<file path="src/rtl/cpu_mem_pkg.sv">
// Shared encodings for the CPU data-memory path: access size and LSU FSM states.
package cpu_mem_pkg;

    typedef enum logic [1:0] {
        SZ_BYTE = 2'b00,
        SZ_HALF = 2'b01,
        SZ_WORD = 2'b10,
        SZ_ILL  = 2'b11
    } size_e;

    typedef enum logic [2:0] {
        IDLE = 3'd0,
        RD   = 3'd1,
        CAP  = 3'd2,
        WR   = 3'd3,
        RESP = 3'd4
    } lsu_state_e;

endpackage

</file>
<file path="src/rtl/load_store_unit_if.sv">
// CPU request/response and data-memory signals of the load/store unit.
interface load_store_unit_if #(parameter int ADDR_W = 8);

    logic              req_valid;
    logic              req_ready;
    logic              req_write;
    logic [1:0]        req_size;
    logic              req_unsigned;
    logic [ADDR_W-1:0] req_addr;
    logic [31:0]       req_wdata;
    logic              rsp_valid;
    logic [31:0]       rsp_rdata;
    logic              rsp_error;
    logic [ADDR_W-1:0] mem_address;
    logic [31:0]       mem_data_to_write;
    logic              mem_write_enable;
    logic [31:0]       mem_memory_output;

    // slave: the LSU itself; master: the CPU plus the data memory around it
    modport slave (
        input  req_valid, req_write, req_size, req_unsigned, req_addr, req_wdata,
        input  mem_memory_output,
        output req_ready, rsp_valid, rsp_rdata, rsp_error,
        output mem_address, mem_data_to_write, mem_write_enable
    );

    modport master (
        output req_valid, req_write, req_size, req_unsigned, req_addr, req_wdata,
        output mem_memory_output,
        input  req_ready, rsp_valid, rsp_rdata, rsp_error,
        input  mem_address, mem_data_to_write, mem_write_enable
    );

endinterface

</file>
<file path="src/rtl/lsu_data_align.sv">
// Combinational load extract/extend and byte/half store merge (little-endian, low lanes).
module lsu_data_align
    import cpu_mem_pkg::*;
(
    input  size_e       i_size,
    input  logic        i_unsigned,
    input  logic [31:0] i_rd_word,
    input  logic [31:0] i_wdata,
    output logic [31:0] o_load_data,
    output logic [31:0] o_store_word
);

    logic w_sign_b;
    logic w_sign_h;

    assign w_sign_b = ~i_unsigned & i_rd_word[7];
    assign w_sign_h = ~i_unsigned & i_rd_word[15];

    always_comb begin
        o_load_data  = i_rd_word;
        o_store_word = i_wdata;
        case (i_size)
            SZ_BYTE: begin
                o_load_data  = {{24{w_sign_b}}, i_rd_word[7:0]};
                o_store_word = {i_rd_word[31:8], i_wdata[7:0]};
            end
            SZ_HALF: begin
                o_load_data  = {{16{w_sign_h}}, i_rd_word[15:0]};
                o_store_word = {i_rd_word[31:16], i_wdata[15:0]};
            end
            default: begin
                o_load_data  = i_rd_word;
                o_store_word = i_wdata;
            end
        endcase
    end

endmodule

</file>
<file path="src/rtl/load_store_unit.sv">
// Load/store unit: one access at a time; sub-word stores are read-modify-write.
module load_store_unit
    import cpu_mem_pkg::*;
#(
    parameter int ADDR_W = 8
) (
    input  logic             clk,
    input  logic             reset,
    load_store_unit_if.slave bus
);

    lsu_state_e        r_state;
    lsu_state_e        w_state_next;
    logic              r_write;
    logic              r_unsigned;
    logic              r_err;
    size_e             r_size;
    logic [ADDR_W-1:0] r_addr;
    logic [31:0]       r_wdata;
    logic [31:0]       r_rd_word;
    logic              w_accept;
    logic [31:0]       w_load_data;
    logic [31:0]       w_store_word;
    logic              w_in_resp;

    assign bus.req_ready = (r_state == IDLE) && !reset;
    assign w_accept      = bus.req_valid && bus.req_ready;
    assign w_in_resp     = (r_state == RESP);

    always_ff @(posedge clk or posedge reset) begin
        if (reset) begin
            r_state <= IDLE;
        end else begin
            r_state <= w_state_next;
        end
    end

    always_comb begin
        w_state_next = r_state;
        case (r_state)
            IDLE: begin
                if (w_accept) begin
                    if (size_e'(bus.req_size) == SZ_ILL) begin
                        w_state_next = RESP;
                    end else if (bus.req_write && size_e'(bus.req_size) == SZ_WORD) begin
                        w_state_next = WR;
                    end else begin
                        w_state_next = RD;
                    end
                end
            end
            RD:      w_state_next = CAP;
            CAP:     w_state_next = r_write ? WR : RESP;
            WR:      w_state_next = RESP;
            RESP:    w_state_next = IDLE;
            default: w_state_next = IDLE;
        endcase
    end

    always_ff @(posedge clk or posedge reset) begin
        if (reset) begin
            r_write    <= 1'b0;
            r_unsigned <= 1'b0;
            r_err      <= 1'b0;
            r_size     <= SZ_BYTE;
            r_addr     <= '0;
            r_wdata    <= '0;
            r_rd_word  <= '0;
        end else if (w_accept) begin
            r_write    <= bus.req_write;
            r_unsigned <= bus.req_unsigned;
            r_err      <= (size_e'(bus.req_size) == SZ_ILL);
            r_size     <= size_e'(bus.req_size);
            r_addr     <= bus.req_addr;
            r_wdata    <= bus.req_wdata;
        end else if (r_state == CAP) begin
            r_rd_word  <= bus.mem_memory_output;
        end
    end

    lsu_data_align u_align (
        .i_size       (r_size),
        .i_unsigned   (r_unsigned),
        .i_rd_word    (r_rd_word),
        .i_wdata      (r_wdata),
        .o_load_data  (w_load_data),
        .o_store_word (w_store_word)
    );

    // Outputs decode from async-reset state, so reset clears them without a clock
    assign bus.mem_write_enable  = (r_state == WR);
    assign bus.mem_address       = r_addr;
    assign bus.mem_data_to_write = w_store_word;
    assign bus.rsp_valid         = w_in_resp;
    assign bus.rsp_error         = w_in_resp && r_err;
    assign bus.rsp_rdata         = (w_in_resp && !r_write && !r_err) ? w_load_data : 32'h0;

endmodule

</file>
<file path="src/flat_wrapper.sv">
// flat-port wrapper written by rule: the top's interface ports become plain ports
module load_store_unit_flat import cpu_mem_pkg::*;
#(
    parameter int ADDR_W = 8
)
  (clk, reset, bus_req_valid, bus_req_write, bus_req_size, bus_req_unsigned, bus_req_addr, bus_req_wdata, bus_mem_memory_output, bus_req_ready, bus_rsp_valid, bus_rsp_rdata, bus_rsp_error, bus_mem_address, bus_mem_data_to_write, bus_mem_write_enable);
  load_store_unit_if #(.ADDR_W(ADDR_W)) bus_i ();
  input  logic clk;
  input  logic reset;
  input wire logic [$bits(bus_i.req_valid)-1:0] bus_req_valid;
  input wire logic [$bits(bus_i.req_write)-1:0] bus_req_write;
  input wire logic [$bits(bus_i.req_size)-1:0] bus_req_size;
  input wire logic [$bits(bus_i.req_unsigned)-1:0] bus_req_unsigned;
  input wire logic [$bits(bus_i.req_addr)-1:0] bus_req_addr;
  input wire logic [$bits(bus_i.req_wdata)-1:0] bus_req_wdata;
  input wire logic [$bits(bus_i.mem_memory_output)-1:0] bus_mem_memory_output;
  output wire logic [$bits(bus_i.req_ready)-1:0] bus_req_ready;
  output wire logic [$bits(bus_i.rsp_valid)-1:0] bus_rsp_valid;
  output wire logic [$bits(bus_i.rsp_rdata)-1:0] bus_rsp_rdata;
  output wire logic [$bits(bus_i.rsp_error)-1:0] bus_rsp_error;
  output wire logic [$bits(bus_i.mem_address)-1:0] bus_mem_address;
  output wire logic [$bits(bus_i.mem_data_to_write)-1:0] bus_mem_data_to_write;
  output wire logic [$bits(bus_i.mem_write_enable)-1:0] bus_mem_write_enable;
  assign bus_i.req_valid = bus_req_valid;
  assign bus_i.req_write = bus_req_write;
  assign bus_i.req_size = bus_req_size;
  assign bus_i.req_unsigned = bus_req_unsigned;
  assign bus_i.req_addr = bus_req_addr;
  assign bus_i.req_wdata = bus_req_wdata;
  assign bus_i.mem_memory_output = bus_mem_memory_output;
  assign bus_req_ready = bus_i.req_ready;
  assign bus_rsp_valid = bus_i.rsp_valid;
  assign bus_rsp_rdata = bus_i.rsp_rdata;
  assign bus_rsp_error = bus_i.rsp_error;
  assign bus_mem_address = bus_i.mem_address;
  assign bus_mem_data_to_write = bus_i.mem_data_to_write;
  assign bus_mem_write_enable = bus_i.mem_write_enable;
  load_store_unit #(.ADDR_W(ADDR_W)) u_core (.clk(clk), .reset(reset), .bus(bus_i));
endmodule
</file>
<file path="config.mk">
export PLATFORM = asap7
export DESIGN_NAME = load_store_unit_flat
export DESIGN_NICKNAME = d
export VERILOG_FILES = /design/src/rtl/cpu_mem_pkg.sv /design/src/rtl/load_store_unit_if.sv /design/src/rtl/lsu_data_align.sv /design/src/rtl/load_store_unit.sv /design/src/flat_wrapper.sv
export SDC_FILE = /design/constraint.sdc
export NUM_CORES = 1
export LEC_CHECK = 0
export ABC_AREA = 1
export ABC_CLOCK_PERIOD_IN_PS = 340
export BUFFER_PORTS_ARGS = -buffer_cell BUFx2_ASAP7_75t_R
export CAP_MARGIN = 30
export CORE_MARGIN = 1.5
export CORE_UTILIZATION = 49
export CORNER = BC
export CTS_CLUSTER_DIAMETER = 8
export DETAILED_ROUTE_END_ITERATION = 10
export PLACE_DENSITY = 0.79
export SKIP_LAST_GASP = 1
export SLEW_MARGIN = 0
export SYNTH_ARGS = -nofsm -noshare
export SYNTH_HDL_FRONTEND = slang
export SYNTH_SLANG_ARGS = --single-unit
</file>
<file path="constraint.sdc">
# times in ps, capacitances in fF
create_clock -name clk -period 340 [get_ports clk]
set_input_delay 34 -clock clk [delete_from_list [all_inputs] [get_ports clk]]
set_output_delay 34 -clock clk [all_outputs]
set_load 5 [all_outputs]
</file>
==> results.sh, run 1 <==
export IMPL_outcome="complete, no violations"
export IMPL_fin_util_pct=63.5
export IMPL_p_per_area_nw_per_um2=23800
export IMPL_period_share_pct=88.7
export IMPL_vdd_drop_max_v=0.00551
export IMPL_holdBufCountCts=72
export IMPL_ff2ff_setup_slack_ps=106
export IMPL_fmax_ghz=3.31
export IMPL_reg2reg_to="u_core.r_rd_word[28]"
export IMPL_synthTopCellsByCount="DFFASRHQNx1 (80), NOR2x1 (77), INVx1 (72)"
export IMPL_syn2layout_area_growth_pct=27.7
export IMPL_clock_latency_ps=47
export IMPL_synthFlopType="DFFASRHQNx1"
export IMPL_place_area_um2=87.7
export IMPL_synth_top_area_share_pct=40.9
export IMPL_dp_cells=821
export IMPL_max_slew_margin_pct=56.1
export IMPL_pin_count=155
export IMPL_top_layer_used="M5"
export IMPL_die_area_um2=234
export IMPL_cts_setup_buffers=0
export IMPL_ys_ff_latch=80
export IMPL_antennaDiodeCount=0
export IMPL_route_detailed_drc=0
export IMPL_path_clk_slew_ps=18
export IMPL_worstSetupPathType="reg -> out"
export IMPL_synthArstFlopShare_pct=100
export IMPL_m2Wirelength_um=618
export IMPL_hold_violations=0
export IMPL_cp_max_fo=18
export IMPL_netlist_area_um2=74.1
export IMPL_cts_buffers=9
export IMPL_final_cells=909
export IMPL_total_leakage_power_nw=44.5
export IMPL_syn_avg_cell_area_um2=0.140
export IMPL_start_util_pct=49.8
export IMPL_ys_top_cells_by_area="DFFASRHQNx1 (41%), NAND3x1 (9.7%), NOR2x1 (9.1%), OAI21x1 (7.2%), NAND2x1 (7.2%)"
export IMPL_syn_inst=531
export IMPL_ys_types=25
export IMPL_wirelength_mm=1.73
export IMPL_cp_start_kind="register"
export IMPL_cts_tree="built"
export IMPL_grt_overflow=0
export IMPL_gp_congestion=0.589
export IMPL_grt_usage_pct=9.14
export IMPL_drive_gt1_share_pct=33.3
export IMPL_cts_max_path_buffers=2
export IMPL_hp_start="bus_req_size[0]"
export IMPL_clock_skew_ps=2.37
export IMPL_m3_length_um=794
export IMPL_cts_num_sinks=80
export IMPL_reg2reg_depth=5
export IMPL_num_vias=5658
export IMPL_first_global_vias=5467
export IMPL_dp_hpwl_mm=1.26
export IMPL_seq_area_frac_synth_pct=40.9
export IMPL_worstMarginPinSlew_ps=140
export IMPL_min_to="u_core.r_size[0]"
export IMPL_hold_depth=3
export IMPL_htree_levels=3
export IMPL_core_area_um2=149
export IMPL_fin_area_um2=94.6
export IMPL_die_x_um=15.3
export IMPL_portBuffers=154
export IMPL_hold_class="in -> reg"
export IMPL_rsz0062_at_grt="no"
export IMPL_grt_first_pass_wirelength_mm=2.72
export IMPL_dr_wl_m4_um=243
export IMPL_cp_arrival_ps=268
export IMPL_rr_startpoint="u_core.r_state[2]"
export IMPL_critPathCaptureType="output port"
export IMPL_tns_ps=0
export IMPL_drv_slew=0
export IMPL_synth_most_common_cell="DFFASRHQNx1"
export IMPL_cap_violations=0
export IMPL_yosys_warnings=1
export IMPL_setup_violations=0
export IMPL_fillers=785
export IMPL_drtIter0Drc=107
export IMPL_fin_nets=894
export IMPL_cts_root_buf="BUFx4"
export IMPL_vias_per_cell=6.22
export IMPL_required_ps=306
export IMPL_ant_nets=0
export IMPL_min_period_ps=302
export IMPL_yosys_area_top_type="DFFASRHQNx1"
export IMPL_num_rows=45
export IMPL_grt_max_degree=81
export IMPL_wl_per_cell_um=1.90
export IMPL_die_h_um=15.3
export IMPL_cts_resized_gates=0
export IMPL_drtPass1Iterations=3
-- cells in the final DEF (no fill, tap or decap) --
cell type / n
BUFx2: 229
DFFASRHQNx1: 80
TIEHIx1: 80
NOR2x1: 76
INVx1: 71
NAND2x1: 61
AO21x1: 57
OAI21x1: 46
NAND3x1: 45
AOI21x1: 27
BUFx4: 9
NAND2x2: 6
INVx2: 5
BUFx6f: 5
BUFx3: 5
NOR2x2: 3
AND2x2: 3
OA21x2: 1
OR3x1: 1
AND3x1: 1
NOR3x2: 1
AND2x4: 1
AOI22x1: 1
NAND3x2: 1
BUFx8: 1
INVx4: 1
INVx3: 1
BUFx12: 1
-- power by group --
| group | total (W) | internal, W | leakage (nW) | switching, W |
|---|---|---|---|---|
| combinational | 0.00133 | 0.000466 | 34.2 | 0.000864 |
| sequential | 0.000696 | 0.000573 | 9.02 | 0.000124 |
| clock | 0.000229 | 0.000107 | 1.27 | 0.000123 |
| total | 0.00226 | 0.00115 | 44.5 | 0.00111 |
-- worst max path at each step --
stage,startpoint,end,slack (ps),cells past startpoint
2_1_floorplan,reset,u_core.bus.mem_address[2],3,5
3_3_place_gp,u_core.r_size[1],bus_rsp_rdata[21],96,5
3_5_place_dp,u_core.r_size[1],bus_rsp_rdata[21],90,5
4_1_cts,u_core.r_size[1],bus_rsp_rdata[21],35,5
5_1_grt,u_core.r_size[1],bus_rsp_rdata[28],25,5
6_report,u_core.r_size[1],bus_rsp_rdata[21],38,5
-- registers in the layout, indices dropped and copies added (netlist names) --
| register | count |
|---|---|
| u_core.r_size | 2 |
| u_core.r_state | 3 |
| u_core.r_rd_word | 32 |
| u_core.bus.mem_address | 8 |
| u_core.r_err | 1 |
| u_core.r_unsigned | 1 |
| u_core.r_write | 1 |
| u_core.r_wdata | 32 |
-- routing by layer --
metal | up-vias | global-route usage (%)
M7 | - | 0
M6 | 0 | 0
M5 | 0 | 3.16
M4 | 69 | 4.16
M3 | 390 | 17.3
M2 | 3056 | 20.4
M1 | 2143 | -
-- per-stage QoR --
step                      total power [W]  hold WS, ps  setup WS [ps]
after floorplan                   0.00186         36.9           3.30
after global placement            0.00200         45.5           96.4
after detailed placement          0.00202         45.7           89.7
after CTS                         0.00226        0.189           34.7
after global routing              0.00234        0.677           24.8
final                             0.00226         3.82           38.3
-- cell type report --
class / count / area [um^2] / share of cell area [%]
Sequential cell: 80 / 30.3 / 32.0
Multi-Input combinational cell: 331 / 35.4 / 37.4
Clock buffer: 13 / 1.47 / 1.56
Timing Repair Buffer: 237 / 17.7 / 18.7
Clock inverter: 2 / 0.160 / 0.169
Tap cell: 90 / 2.62 / 2.77
Tie cell: 80 / 3.50 / 3.70
Inverter: 76 / 3.40 / 3.59
-- cells by family (layout without fill, tap and decap cells) --
group | Yosys count | after routing | share of synthesized area (%)
DFF | 80 | 80 | 40.9
other | 1 | 80 | 0.0590
and+or+nand+nor | 199 | 199 | 29.2
AOI/OAI and AO/OA | 132 | 132 | 18.5
buffers and inverters | 119 | 328 | 11.3
-- worst max-delay path: stages (launching register included) --
cell and delay, ps:
DFFASRHQNx1 52, INVx2 40, NOR2x1 19, AOI22x1 63
AOI21x1 16, BUFx2 24
Note: power is estimated with default switching activity, not from simulation.
==> run 2: changes to the inputs <==
--- a/config.mk
+++ b/config.mk
@@ -5,16 +5,16 @@
 export SDC_FILE = /design/constraint.sdc
 export NUM_CORES = 1
 export LEC_CHECK = 0
-export ABC_AREA = 1
+export ABC_AREA = 0
 export ABC_CLOCK_PERIOD_IN_PS = 340
 export BUFFER_PORTS_ARGS = -buffer_cell BUFx2_ASAP7_75t_R
 export CAP_MARGIN = 30
 export CORE_MARGIN = 1.5
-export CORE_UTILIZATION = 49
+export CORE_UTILIZATION = 48
 export CORNER = BC
 export CTS_CLUSTER_DIAMETER = 8
 export DETAILED_ROUTE_END_ITERATION = 10
-export PLACE_DENSITY = 0.79
+export PLACE_DENSITY = 0.78
 export SKIP_LAST_GASP = 1
 export SLEW_MARGIN = 0
 export SYNTH_ARGS = -nofsm -noshare
==> results.sh, run 2 <==
export IMPL_critPathCaptureType="output port"
export IMPL_rr_startpoint="u_core.r_state[2]"
export IMPL_first_global_vias=5202
export IMPL_cts_tree="built"
export IMPL_combPwrFrac_pct=57.0
export IMPL_wirelength_mm=1.69
export IMPL_p_sw_share_pct=43.5
export IMPL_wl_per_cell_um=2.12
export IMPL_period_share_pct=90.3
export IMPL_grt_usage_pct=9.48
export IMPL_layout_common_cells="BUFx2 (154), OA21x2 (116), INVx1 (82)"
export IMPL_grt_first_pass_wirelength_mm=2.60
export IMPL_fin_nets=783
export IMPL_fmax_ghz=3.26
export IMPL_outcome="complete, no violations"
export IMPL_portBuffers=154
export IMPL_num_vias=5337
export IMPL_start_util_pct=48.8
export IMPL_cp_arrival_ps=273
export IMPL_htree_levels=3
export IMPL_path_clk_slew_ps=19
export IMPL_tns_ps=0
export IMPL_core_area_um2=136
export IMPL_total_leakage_power_nw=41.3
export IMPL_synthArstFlopShare_pct=100
export IMPL_cts_resized_gates=0
export IMPL_drive_gt1_share_pct=43.9
export IMPL_worstMarginPinSlew_ps=152
export IMPL_num_rows=43
export IMPL_cap_violations=0
export IMPL_vdd_drop_max_v=0.00779
export IMPL_dp_slack_ps=91.3
export IMPL_clock_skew_ps=3.27
export IMPL_dp_hpwl_mm=1.21
export IMPL_min_period_ps=307
export IMPL_synth_most_common_cell="OA21x2"
export IMPL_ys_top_cells_by_area="DFFASRHQNx1 (46%), OA21x2 (18%), OR4x1 (6.9%), INVx1 (5.4%), OR3x1 (4.6%)"
export IMPL_hold_class="in -> async"
export IMPL_cp_start_kind="register"
export IMPL_seq_area_frac_synth_pct=45.7
export IMPL_p_switching_w=0.000995
export IMPL_clock_latency_ps=48
export IMPL_drv_slew=0
export IMPL_holdWs_ps=2.56
export IMPL_cts_num_sinks=80
export IMPL_place_area_um2=80.1
export IMPL_synthFlopType="DFFASRHQNx1"
export IMPL_drtPass1Iterations=3
export IMPL_pin_count=155
export IMPL_cp_max_fo=24
export IMPL_vias_per_cell=6.71
export IMPL_yosys_warnings=1
export IMPL_synth_top_area_share_pct=45.7
export IMPL_holdBufCountCts=0
export IMPL_timing_final_ws_setup_ps=33.1
export IMPL_hold_violations=0
export IMPL_fin_area_um2=81.7
export IMPL_seq_power_share_pct=33.3
export IMPL_die_area_um2=218
export IMPL_drtIter0Drc=91
export IMPL_synthTopCellsByCount="OA21x2 (116), INVx1 (82), DFFASRHQNx1 (80)"
export IMPL_syn2layout_area_growth_pct=23.0
export IMPL_cts_root_buf="BUFx4"
export IMPL_cts_setup_buffers=0
export IMPL_p_per_area_nw_per_um2=28000
export IMPL_cts_buffers=9
export IMPL_setup_violations=0
export IMPL_gp_congestion=0.567
export IMPL_cts_max_path_buffers=2
export IMPL_ff2ff_setup_slack_ps=92
export IMPL_clkPwrFrac_pct=9.6
export IMPL_route_detailed_drc=0
export IMPL_rsz0062_at_grt="no"
export IMPL_syn_inst=502
export IMPL_netlist_area_um2=66.4
export IMPL_syn_avg_cell_area_um2=0.132
export IMPL_grt_overflow=0
export IMPL_grt_max_degree=61
export IMPL_worstSetupPathType="reg -> out"
export IMPL_p_int_w=0.00129
export IMPL_ys_types=22
export IMPL_yosys_area_top_type="DFFASRHQNx1"
export IMPL_antennaDiodeCount=0
export IMPL_layout_commonest_cell="BUFx2"
export IMPL_die_x_um=14.8
export IMPL_max_slew_margin_pct=52.5
export IMPL_ys_ff_latch=80
export IMPL_die_h_um=14.8
export IMPL_reg2reg_to="u_core.r_wdata[22]"
export IMPL_ant_nets=0
export IMPL_reg2reg_depth=4
export IMPL_required_ps=306
export IMPL_finalPower_w=0.00229
-- run 2: layer usage --
layer / track usage (%) / up-vias / wire [um] / part of all wire (%)
M1: - / 1977 / - / -
M2: 19.8 / 2850 / 557 / 33
M3: 18.9 / 405 / 805 / 48
M4: 3.80 / 105 / 216 / 13
M5: 4.16 / 0 / 108 / 6.4
M6: 0 / 0 / 0 / 0
M7: 0 / - / 0 / 0
-- run 2: power groups by stage --
| stage | Sequential, W | Clock (W) | Combinational, W |
|---|---|---|---|
| global route | 0.000774 | 0.000234 | 0.00136 |
| detailed placement | 0.000775 | 0 | 0.00130 |
| CTS | 0.000764 | 0.000224 | 0.00131 |
| finish | 0.000763 | 0.000220 | 0.00131 |
| global placement | 0.000770 | 0 | 0.00129 |
| floorplan | 0.000743 | 0 | 0.00113 |
-- run 2: kinds of logic after synthesis --
| logic type | share of synthesized area [%] |
|---|---|
| other cells | 0.0659 |
| compound gates | 21.5 |
| simple gates | 20.8 |
| flops | 45.7 |
| buf+inv | 12.0 |
-- run 2: area by class of cell --
| class | count | area, um^2 |
|---|---|---|
| clock inverter | 6 | 0.510 |
| sequential | 80 | 30.3 |
| clock buffer | 10 | 1.09 |
| inverter | 83 | 3.65 |
| fill | 759 | 54.4 |
| multi-input combinational | 287 | 28.1 |
| tie | 80 | 3.50 |
| timing repair buffer | 163 | 12.0 |
| tap | 86 | 2.51 |
-- run 2: how the worst max path moves through the flow --
stage	from	endpoint	slack, ps	cells past startpoint
after global routing	u_core.r_state[2]	bus_rsp_rdata[18]	24	4
after CTS	u_core.r_state[2]	bus_rsp_rdata[16]	35	4
final	u_core.r_state[2]	bus_rsp_rdata[16]	33	4
after global placement	u_core.r_state[2]	bus_rsp_rdata[17]	97	4
after detailed placement	u_core.r_state[2]	bus_rsp_rdata[16]	91	4
after floorplan	reset	u_core.bus.mem_address[0]	94	6
-- run 2: through the flow --
stage / utilization, % / std cells
2_1_floorplan: - / 581
4_1_cts: 60.0 / 795
6_report: 60.0 / 795
3_5_place_dp: 58.9 / 779
5_1_grt: 60.0 / 795
3_3_place_gp: 58.9 / 779
-- run 2: worst max-delay path, stage by stage (launching register included) --
cell and delay [ps]:
DFFASRHQNx1 69, INVx1 21, AND5x1 76, OA21x2 28, BUFx2 20
==> run 3: changes to the inputs <==
--- a/config.mk
+++ b/config.mk
@@ -14,7 +14,7 @@
 export CORNER = BC
 export CTS_CLUSTER_DIAMETER = 8
 export DETAILED_ROUTE_END_ITERATION = 10
-export PLACE_DENSITY = 0.78
+export PLACE_DENSITY = 0.84
 export SKIP_LAST_GASP = 1
 export SLEW_MARGIN = 0
 export SYNTH_ARGS = -nofsm -noshare
==> results.sh, run 3 (synthesis gave the netlist of run 2 again) <==
export IMPL_m2Wirelength_um=553
export IMPL_p_sw_share_pct=42.5
export IMPL_start_util_pct=48.8
export IMPL_cp_arrival_ps=280
export IMPL_wirelength_mm=1.64
export IMPL_clock_skew_ps=2.53
export IMPL_max_slew_margin_pct=46.4
export IMPL_crit_buf_inv=1
export IMPL_critPathCaptureType="output port"
export IMPL_p_per_area_nw_per_um2=28200
export IMPL_grt_max_degree=54
export IMPL_pin_count=155
export IMPL_cts_num_sinks=80
export IMPL_drtPass1Iterations=3
export IMPL_layout_commonest_cell="BUFx2"
export IMPL_top_usage_layer="M2"
export IMPL_critical_path_top_delay_family="flip-flops"
export IMPL_seqCellArea_um2=30.3
export IMPL_ant_nets=0
export IMPL_die_x_um=14.8
export IMPL_holdBufCountCts=0
export IMPL_drive_gt1_share_pct=43.8
export IMPL_fin_nets=783
export IMPL_die_h_um=14.8
export IMPL_min_period_ps=314
export IMPL_fmax_ghz=3.18
export IMPL_dr_wl_m4_um=243
export IMPL_m4_usage_pct=3.58
export IMPL_drtIter0Drc=115
export IMPL_worstSetupPathType="reg -> out"
export IMPL_cts_tree="built"
export IMPL_cts_buffers=9
export IMPL_vdd_drop_max_v=0.00688
export IMPL_m3_usage_pct=17.6
export IMPL_multi_input_area_um2=28.1
export IMPL_m3_length_um=762
export IMPL_hold_violations=0
export IMPL_layout_common_cells="BUFx2 (154), OA21x2 (116), INVx1 (82)"
export IMPL_htree_levels=3
export IMPL_drv_slew=0
export IMPL_cp_start_kind="register"
export IMPL_grt_overflow=0
export IMPL_syn2layout_area_growth_pct=23.4
export IMPL_fillers=671
export IMPL_dp_hpwl_mm=1.22
export IMPL_critPathSlowestCell="DFFASRHQNx1"
export IMPL_p_int_w=0.00133
export IMPL_p_switching_w=0.000982
export IMPL_cp_cell_sequence="AND5x1 -> OA21x2 -> BUFx2"
export IMPL_outcome="complete, no violations"
export IMPL_cap_violations=0
export IMPL_cts_root_buf="BUFx4"
export IMPL_period_share_pct=92.5
export IMPL_cts_setup_buffers=0
export IMPL_grt_first_pass_wirelength_mm=2.49
export IMPL_clkPwrFrac_pct=10.7
export IMPL_timing_final_ws_setup_ps=25.5
export IMPL_rsz0062_at_grt="no"
export IMPL_critPathMaxStageDelay_ps=86
export IMPL_vias_per_cell=6.80
export IMPL_num_rows=43
export IMPL_clock_latency_ps=47
export IMPL_total_leakage_power_nw=41.6
export IMPL_antennaDiodeCount=0
export IMPL_portBuffers=154
export IMPL_core_area_um2=136
export IMPL_worstMarginPinSlew_ps=172
export IMPL_cts_resized_gates=0
export IMPL_hold_class="in -> reg"
export IMPL_cp_max_fo=24
export IMPL_cts_max_path_buffers=2
export IMPL_num_vias=5398
export IMPL_seq_power_share_pct=33.3
export IMPL_globalRoutem2Util_pct=20.0
export IMPL_combPwrFrac_pct=56.0
export IMPL_dp_slack_ps=64.9
export IMPL_first_global_vias=4974
export IMPL_tns_ps=0
export IMPL_path_clk_slew_ps=19
export IMPL_setup_violations=0
export IMPL_route_detailed_drc=0
export IMPL_required_ps=306
export IMPL_die_area_um2=218
export IMPL_grt_usage_pct=9.04
export IMPL_gp_congestion=0.568
export IMPL_wl_per_cell_um=2.07
[run 3: power groups by stage]
stage	Combinational [W]	Clock [W]	Sequential [W]
after floorplan	0.00113	0	0.000743
after global placement	0.00127	0	0.000778
after detailed placement	0.00129	0	0.000782
after CTS	0.00129	0.000249	0.000771
after global routing	0.00134	0.000260	0.000782
final	0.00129	0.000248	0.000771
[run 3: worst reg2reg max path, delay by kind of cell, from the launching register on]
kind,cells,stage delay [ps]
compound gates,1,16
flops,1,84
simple gates,2,110
buf+inv,1,41
[run 3: path summary, 6_finish.rpt]
kind,start,endpoint,slack (ps),cells after the start
hold / removal,bus_mem_memory_output[23],u_core.r_rd_word[23],12,3
min in group asynchronous,reset,u_core.r_wdata[13],68,2
setup / recovery,u_core.r_state[1],bus_rsp_rdata[19],26,3
hold reg to reg,u_core.r_err,u_core.r_err,47,1
max in group asynchronous,reset,u_core.r_rd_word[15],147,3
setup reg to reg,u_core.r_state[1],u_core.r_wdata[15],75,4
[run 3: final cells by class]
| type | count | area share (%) |
|---|---|---|
| Clock buffer | 12 | 1.90 |
| Timing Repair Buffer | 163 | 14.7 |
| Tap cell | 86 | 3.06 |
| Tie cell | 80 | 4.27 |
| Sequential cell | 80 | 37.0 |
| Inverter | 83 | 4.45 |
| Clock inverter | 3 | 0.338 |
| Multi-Input combinational cell | 287 | 34.3 |
[run 3: per-layer routing]
| metal | up-vias | share of wire (%) |
|---|---|---|
| M1 | 1976 | - |
| M2 | 2844 | 34 |
| M3 | 484 | 46 |
| M4 | 94 | 15 |
| M5 | 0 | 4.9 |
| M6 | 0 | 0 |
| M7 | - | 0 |
[run 3: metrics by stage]
stage / hold slack, ps / power, W / instances / utilization (%) / instance area, um^2
2_1_floorplan: 42.7 / 0.00187 / 581 / - / 69.9
3_3_place_gp: 44.8 / 0.00205 / 779 / 58.9 / 80.1
3_5_place_dp: 45.7 / 0.00207 / 779 / 58.9 / 80.1
4_1_cts: 10.7 / 0.00231 / 794 / 60.2 / 81.9
5_1_grt: 9.71 / 0.00239 / 794 / 60.2 / 81.9
6_report: 12.1 / 0.00231 / 794 / 60.2 / 81.9
